<file path="config.mk">
export PLATFORM = asap7
export DESIGN_NAME = spfp_subtractor_seq
export DESIGN_NICKNAME = d
export VERILOG_FILES = /design/src/rtl/spfp_pkg.sv /design/src/rtl/spfp_unpack.sv /design/src/rtl/spfp_subtractor_seq.sv
export SDC_FILE = /design/constraint.sdc
export NUM_CORES = 1
export LEC_CHECK = 0
export ABC_AREA = 1
export BUFFER_PORTS_ARGS = -buffer_cell BUFx2_ASAP7_75t_R
export CAP_MARGIN = 0
export CORE_MARGIN = 0.75
export CORE_UTILIZATION = 60
export CORNER = TC
export DETAILED_ROUTE_END_ITERATION = 10
export GPL_ROUTABILITY_DRIVEN = 0
export PLACE_DENSITY = 0.9
export SLEW_MARGIN = 20
export SYNTH_ARGS = -nofsm -noshare
export SYNTH_HDL_FRONTEND = slang
export SYNTH_SLANG_ARGS = --single-unit
</file>
<file path="constraint.sdc">
# times in ps, capacitances in fF
create_clock -name clk -period 1643 [get_ports clk]
set_input_delay 246.45 -clock clk [delete_from_list [all_inputs] [get_ports clk]]
set_output_delay 246.45 -clock clk [all_outputs]
set_load 1 [all_outputs]
</file>
<file path="src/rtl/spfp_pkg.sv">
// Shared definitions for the sequential single-precision subtractor.
// Holds the FSM state encodings, IEEE-754 field constants, the datapath width
// and the default alignment saturation limit.
package spfp_pkg;

  localparam int unsigned EXP_BIAS      = 127;
  localparam int unsigned EXP_MAX       = 255;
  localparam logic [31:0] QNAN          = 32'h7FC0_0000;
  // carry, hidden, 23 fraction, guard, round, sticky
  localparam int unsigned DP_W          = 28;
  localparam int unsigned ALIGN_MAX_DEF = 26;

  localparam logic [2:0] StIdle   = 3'd0;
  localparam logic [2:0] StUnpack = 3'd1;
  localparam logic [2:0] StAlign  = 3'd2;
  localparam logic [2:0] StAdd    = 3'd3;
  localparam logic [2:0] StNorm   = 3'd4;
  localparam logic [2:0] StPack   = 3'd5;
  localparam logic [2:0] StDone   = 3'd6;

endpackage

</file>
<file path="src/rtl/spfp_unpack.sv">
// Combinational IEEE-754 single-precision field decoder.
// Ports:
//   op_i      - 32-bit operand
//   sign_o    - sign bit
//   exp_o     - biased exponent (0 when the operand is flushed to zero)
//   mant_o    - 24-bit mantissa including the hidden bit (0 when flushed)
//   is_zero_o - exponent field is 0 (zeros and denormals, flushed to signed zero)
//   is_inf_o  - infinity
//   is_nan_o  - any NaN
module spfp_unpack
  import spfp_pkg::*;
(
  input  logic [31:0] op_i,
  output logic        sign_o,
  output logic [7:0]  exp_o,
  output logic [23:0] mant_o,
  output logic        is_zero_o,
  output logic        is_inf_o,
  output logic        is_nan_o
);

  logic [7:0]  exp_f;
  logic [22:0] frac_f;

  always_comb begin
    exp_f     = op_i[30:23];
    frac_f    = op_i[22:0];
    sign_o    = op_i[31];
    is_zero_o = (exp_f == 8'd0);
    is_inf_o  = (exp_f == 8'(EXP_MAX)) && (frac_f == 23'd0);
    is_nan_o  = (exp_f == 8'(EXP_MAX)) && (frac_f != 23'd0);
    exp_o     = is_zero_o ? 8'd0 : exp_f;
    mant_o    = is_zero_o ? 24'd0 : {1'b1, frac_f};
  end

endmodule

</file>
<file path="src/rtl/spfp_subtractor_seq.sv">
// Multi-cycle IEEE-754 single-precision subtractor: result = operand1 - operand2.
// Alignment and normalisation shift one bit per clock; truncating rounding,
// no denormal support.
// Ports:
//   clk, reset            - rising-edge clock, asynchronous active-high reset
//   in_valid / in_ready   - request handshake (in_ready high only in IDLE)
//   operand1, operand2    - minuend and subtrahend
//   out_valid / out_ready - result handshake, result held until accepted
//   result                - difference
//   overflow / underflow  - saturated to infinity / nonzero flushed to zero
module spfp_subtractor_seq
  import spfp_pkg::*;
#(
  parameter int unsigned ALIGN_MAX = ALIGN_MAX_DEF
) (
  input  logic        clk,
  input  logic        reset,
  input  logic        in_valid,
  output logic        in_ready,
  input  logic [31:0] operand1,
  input  logic [31:0] operand2,
  output logic        out_valid,
  input  logic        out_ready,
  output logic [31:0] result,
  output logic        overflow,
  output logic        underflow
);

  localparam logic [7:0] AlignMax8 = (ALIGN_MAX > 255) ? 8'd255 : 8'(ALIGN_MAX);

  logic [2:0]      state_q, state_d;
  logic [31:0]     op1_q, op1_d, op2_q, op2_d;
  logic [DP_W-1:0] ma_q, ma_d, mb_q, mb_d;
  logic [8:0]      exp_q, exp_d;
  logic [7:0]      cnt_q, cnt_d;
  logic            sign_q, sign_d, sub_q, sub_d;
  logic            special_q, special_d, zero_q, zero_d;
  logic [31:0]     spec_res_q, spec_res_d;
  logic [31:0]     result_q, result_d;
  logic            ovf_q, ovf_d, uf_q, uf_d;
  logic            in_ready_q, in_ready_d, out_valid_q, out_valid_d;

  // Operand 2 with its sign flipped turns the subtraction into a signed add.
  logic [31:0] op2n;
  assign op2n = {~op2_q[31], op2_q[30:0]};

  logic        s1, s2, z1, z2, i1, i2, n1, n2;
  logic [7:0]  e1, e2;
  logic [23:0] m1, m2;

  spfp_unpack u_unpack_a (
    .op_i      (op1_q),
    .sign_o    (s1),
    .exp_o     (e1),
    .mant_o    (m1),
    .is_zero_o (z1),
    .is_inf_o  (i1),
    .is_nan_o  (n1)
  );

  spfp_unpack u_unpack_b (
    .op_i      (op2n),
    .sign_o    (s2),
    .exp_o     (e2),
    .mant_o    (m2),
    .is_zero_o (z2),
    .is_inf_o  (i2),
    .is_nan_o  (n2)
  );

  // Operand ordering, alignment distance and special-case result
  logic            swap, sa, sb, special;
  logic [7:0]      ea, eb, d_raw, d_sat;
  logic [23:0]     mant_a, mant_b;
  logic [31:0]     spec_res;
  logic [DP_W-1:0] sum;

  always_comb begin
    // Ties keep operand1 as A so A - B is never negative.
    swap   = (op2_q[30:0] > op1_q[30:0]);
    sa     = swap ? s2 : s1;
    sb     = swap ? s1 : s2;
    ea     = swap ? e2 : e1;
    eb     = swap ? e1 : e2;
    mant_a = swap ? m2 : m1;
    mant_b = swap ? m1 : m2;
    d_raw  = ea - eb;
    d_sat  = (d_raw > AlignMax8) ? AlignMax8 : d_raw;

    special = n1 | n2 | i1 | i2 | z1 | z2;
    if (n1 || n2) begin
      spec_res = QNAN;
    end else if (i1 && i2 && (op1_q[31] == op2_q[31])) begin
      spec_res = QNAN;
    end else if (i1) begin
      spec_res = op1_q;
    end else if (i2) begin
      spec_res = op2n;
    end else if (z1 && z2) begin
      spec_res = 32'd0;
    end else if (z1) begin
      spec_res = op2n;
    end else begin
      spec_res = op1_q;
    end

    sum = sub_q ? (ma_q - mb_q) : (ma_q + mb_q);
  end

  always_comb begin
    state_d    = state_q;
    op1_d      = op1_q;
    op2_d      = op2_q;
    ma_d       = ma_q;
    mb_d       = mb_q;
    exp_d      = exp_q;
    cnt_d      = cnt_q;
    sign_d     = sign_q;
    sub_d      = sub_q;
    special_d  = special_q;
    zero_d     = zero_q;
    spec_res_d = spec_res_q;
    result_d   = result_q;
    ovf_d      = ovf_q;
    uf_d       = uf_q;

    case (state_q)
      StIdle: begin
        if (in_valid) begin
          op1_d   = operand1;
          op2_d   = operand2;
          state_d = StUnpack;
        end
      end
      StUnpack: begin
        sign_d     = sa;
        exp_d      = {1'b0, ea};
        ma_d       = {1'b0, mant_a, 3'b000};
        mb_d       = {1'b0, mant_b, 3'b000};
        sub_d      = sa ^ sb;
        cnt_d      = d_sat;
        special_d  = special;
        spec_res_d = spec_res;
        zero_d     = 1'b0;
        if (special) begin
          state_d = StPack;
        end else if (d_sat != 8'd0) begin
          state_d = StAlign;
        end else begin
          state_d = StAdd;
        end
      end
      StAlign: begin
        // Bit falling off the bottom is folded into sticky.
        mb_d  = {1'b0, mb_q[DP_W-1:2], mb_q[1] | mb_q[0]};
        cnt_d = cnt_q - 8'd1;
        if (cnt_q == 8'd1) begin
          state_d = StAdd;
        end
      end
      StAdd: begin
        ma_d = sum;
        if (sum == '0) begin
          zero_d  = 1'b1;
          state_d = StPack;
        end else if (sum[27] || !sum[26]) begin
          state_d = StNorm;
        end else begin
          state_d = StPack;
        end
      end
      StNorm: begin
        if (ma_q[27]) begin
          ma_d    = {1'b0, ma_q[DP_W-1:2], ma_q[1] | ma_q[0]};
          exp_d   = exp_q + 9'd1;
          state_d = StPack;
        end else begin
          ma_d  = {ma_q[DP_W-2:0], 1'b0};
          exp_d = exp_q - 9'd1;
          // Exponent hitting 0 stops normalisation; PACK flushes it.
          if (exp_q == 9'd1 || ma_q[25]) begin
            state_d = StPack;
          end
        end
      end
      StPack: begin
        ovf_d = 1'b0;
        uf_d  = 1'b0;
        if (special_q) begin
          result_d = spec_res_q;
        end else if (zero_q) begin
          result_d = 32'd0;
        end else if (exp_q == 9'd0) begin
          result_d = {sign_q, 31'd0};
          uf_d     = 1'b1;
        end else if (exp_q >= 9'(EXP_MAX)) begin
          result_d = {sign_q, 8'hFF, 23'd0};
          ovf_d    = 1'b1;
        end else begin
          result_d = {sign_q, exp_q[7:0], ma_q[25:3]};
        end
        state_d = StDone;
      end
      StDone: begin
        if (out_ready) begin
          state_d = StIdle;
        end
      end
      default: state_d = StIdle;
    endcase

    in_ready_d  = (state_d == StIdle);
    out_valid_d = (state_d == StDone);
  end

  always_ff @(posedge clk or posedge reset) begin
    if (reset) begin
      state_q     <= StIdle;
      op1_q       <= '0;
      op2_q       <= '0;
      ma_q        <= '0;
      mb_q        <= '0;
      exp_q       <= '0;
      cnt_q       <= '0;
      sign_q      <= 1'b0;
      sub_q       <= 1'b0;
      special_q   <= 1'b0;
      zero_q      <= 1'b0;
      spec_res_q  <= '0;
      result_q    <= '0;
      ovf_q       <= 1'b0;
      uf_q        <= 1'b0;
      in_ready_q  <= 1'b1;
      out_valid_q <= 1'b0;
    end else begin
      state_q     <= state_d;
      op1_q       <= op1_d;
      op2_q       <= op2_d;
      ma_q        <= ma_d;
      mb_q        <= mb_d;
      exp_q       <= exp_d;
      cnt_q       <= cnt_d;
      sign_q      <= sign_d;
      sub_q       <= sub_d;
      special_q   <= special_d;
      zero_q      <= zero_d;
      spec_res_q  <= spec_res_d;
      result_q    <= result_d;
      ovf_q       <= ovf_d;
      uf_q        <= uf_d;
      in_ready_q  <= in_ready_d;
      out_valid_q <= out_valid_d;
    end
  end

  assign in_ready  = in_ready_q;
  assign out_valid = out_valid_q;
  assign result    = result_q;
  assign overflow  = ovf_q;
  assign underflow = uf_q;

endmodule

</file>
==> results by group <==
Run status
  • Outcome: finished clean

Worst setup path
  • Critical path required time: 1704 ps
  • Most frequent cell on the critical path: NAND2x1
  • Worst EP arrival: 774 ps
  • Critical path capture point type: register
  • CP cell instances: INVx1, NAND2x1, NAND2x1, NOR2x1, NAND2x1, NOR2x1, NAND3x1, OAI21x1, BUFx3, NAND2x1, AOI21x1, NOR2x1, OAI21x1, XOR2x2, NOR2x1, NAND2x1, NAND3x1, OR2x2, OAI21x1
  • Type of the worst setup path: reg -> reg
  • Critical Path Source Type: register
  • Top delay family on crit path: simple AND/OR/NAND/NOR gates
  • CP peak stage delay: 97 ps
  • Critical path peak fanout: 60
  • Buf/Inv on CP: 2
  • Crit-path slowest cell: NAND3x1

Synthesis
  • Mapped cell area: 276 sq um
  • Register area share after synthesis: 0.289
  • Yosys cell types: 40
  • Post-synth top flop: DFFASRHQNx1
  • Mapped Avg Cell Area: 0.121 sq um
  • Post-synth top area cell: DFFASRHQNx1
  • Register bit count reported by yosys: 211
  • Top cells by area, synth: DFFASRHQNx1 29%, NOR2x1 11%, NAND2x1 8.1%, AO21x1 6.6%, AOI21x1 6.2%
  • Asr flop ratio synth: 1.00
  • Yosys top cell area share: 0.289
  • Synthesized instance count: 2292
  • Syn. warnings: 1

Global routing
  • Vias in the first global route: 19.2k
  • GRT Total Usage: 0.145
  • First-pass GRT wire length: around 10 mm
  • Grt ovf: 0
  • Largest net degree at the start of global routing: 96

Timing
  • Final setup margin: around 930 ps
  • Slew Limit Headroom: 0.222
  • Worst Max-Slew Pin Slew: around 250 ps
  • Tcrit/Tclk final: 0.434
  • Slew Limit Fails: 0
  • Final hold vios: 0
  • Final hold slack: 58.2 ps
  • F_max: 1400 MHz
  • Skew final: 7.75 ps
  • TNS Setup: 0 ps
  • Setup repair after global routing missed its margin: false
  • Fin crit period: 713 ps
  • Final Setup Violations: 0

Route
  • First-pass DRT Iterations: 4
  • Final ANT Viol Nets: 0
  • Remaining DRCs: 0
  • Vias: 21.3k
  • Routed vias/inst: 8.01
  • Routed WL: around 6.4 mm
  • Avg WL per Cell: 2.41 microns
  • DRT iter0 DRCs: 668

CTS
  • Clk sinks: 211
  • Worst-skew pair later-pin latency: about 85 ps
  • CTS tree: done
  • # hold bufs at CTS: 0
  • Worst-path clk slew: 17 ps
  • CTS Root Cell: BUFx8
  • H-tree depth: 1
  • # Post-CTS Setup Buffers: 0
  • # resized after CTS: 0
  • Clock Path Buffers: 3
  • Total CTS buffers: 14

Placement
  • I/O Buffers: about 100
  • Detailed placement HPWL: between 5 and 6 mm
  • Post-Place Setup Slack: 954 ps

Finish
  • Commonest non-fill, non-tap cell in the layout: NOR2x1
  • # diodes: 0
  • Final Core Density: 0.645
  • Most frequent cells in the layout: 335 x NOR2x1, 294 x INVx1, 257 x NAND2x1, 211 x DFFASRHQNx1, 211 x TIEHIx1
  • Filler cell count: 2143
  • Layout cell share with drive strength beyond 1: 0.167
  • Multi-input gate area: 173 sq um
  • Final #Nets: about 2.6k
  • Reg area: 80.0 sq um
  • Syn-to-layout area delta: 6.61%

Die
  • Die Y-Extent: 23.0 microns
  • Core Footprint: 457 sq um
  • Die area: 527 sq um
  • I/O Pins: 104
  • Die X: 23.0 microns
  • Initial Util: 0.605
  • Row count: 79

Hold path
  • Worst min path class: reg -> reg

Flow run
  • Number of max-cap violations: 0
==> cells by family after synthesis <==
kind of cell,count (synthesis),share of synthesized area
flops,211,0.289
xor+xnor,63,0.0366
buf+inv,442,0.0862
fa+ha+maj,4,0.00216
other cells,1,0.000158
simple gates,857,0.299
compound gates,714,0.287
==> metrics by stage <==
stage | cell area [sq um] | instances
floorplan | 286 | 2502
finish | 295 | 2664
global placement | 289 | 2640
detailed placement | 289 | 2640
global route | 295 | 2664
CTS | 295 | 2664
==> layout make-up <==
cell class | count | area share
tie cells | 211 | 0.0313
repair buffers | 122 | 0.0313
clock inverters | 4 | 0.00218
well taps | 158 | 0.0156
inverters | 300 | 0.0449
flip-flops and latches | 211 | 0.271
multi-input cells | 1638 | 0.586
clock buffers | 20 | 0.0177
==> synth_stat cells (44+ instances only) <==
master and instances:
DFFASRHQNx1 211, AND2x2 79, OA21x2 47, INVx1 295, AO221x1 44, BUFx2 135, NOR2x1 335, OAI21x1 143
NAND2x1 257, AOI21x1 146, XOR2x2 48, AO21x1 209
==> sequential cells by signal, summed over array words and instances, names as in the netlist, 3 cells and up <==
signal	flops
cnt_q	8
exp_q	9
ma_q	28
mb_q	27
op1_q	32
op2_q	32
result	32
spec_res_q	32
state_q	3
==> per-layer routing <==
metal | global-route usage | vias to the layer above | wire [microns]
M7 | 0 | - | 0
M6 | 0 | 0 | 4
M5 | 0.0232 | 4 | 161
M4 | 0.0453 | 194 | 1080
M3 | 0.296 | 1924 | 3170
M2 | 0.342 | 11400 | 2020
M1 | - | 7790 | -
==> worst reg2reg max path, delay by kind of cell (launching register included) <==
kind,cells,stage delay (ps)
AND/OR/NAND/NOR,12,390
AO/OA/AOI/OAI,4,85
buffers and inverters,2,92
flip-flops,1,85
XOR/XNOR,1,39
==> worst paths after layout <==
path                                 from        endpoint  slack [ps]  cells past startpoint
setup reg to reg                op1_q[24]        cnt_q[0]         930                     19
max in group asynchronous           reset        in_ready        1262                      3
hold / removal             spec_res_q[26]  spec_res_q[26]          58                      1
hold reg to reg            spec_res_q[26]  spec_res_q[26]          58                      1
min in group asynchronous           reset        op1_q[4]         188                      2
setup / recovery                op1_q[24]        cnt_q[0]         930                     19
Power is left out: the tool's default activity adds up to more than one toggle a clock period on the data nets, which glitch-free logic cannot reach.
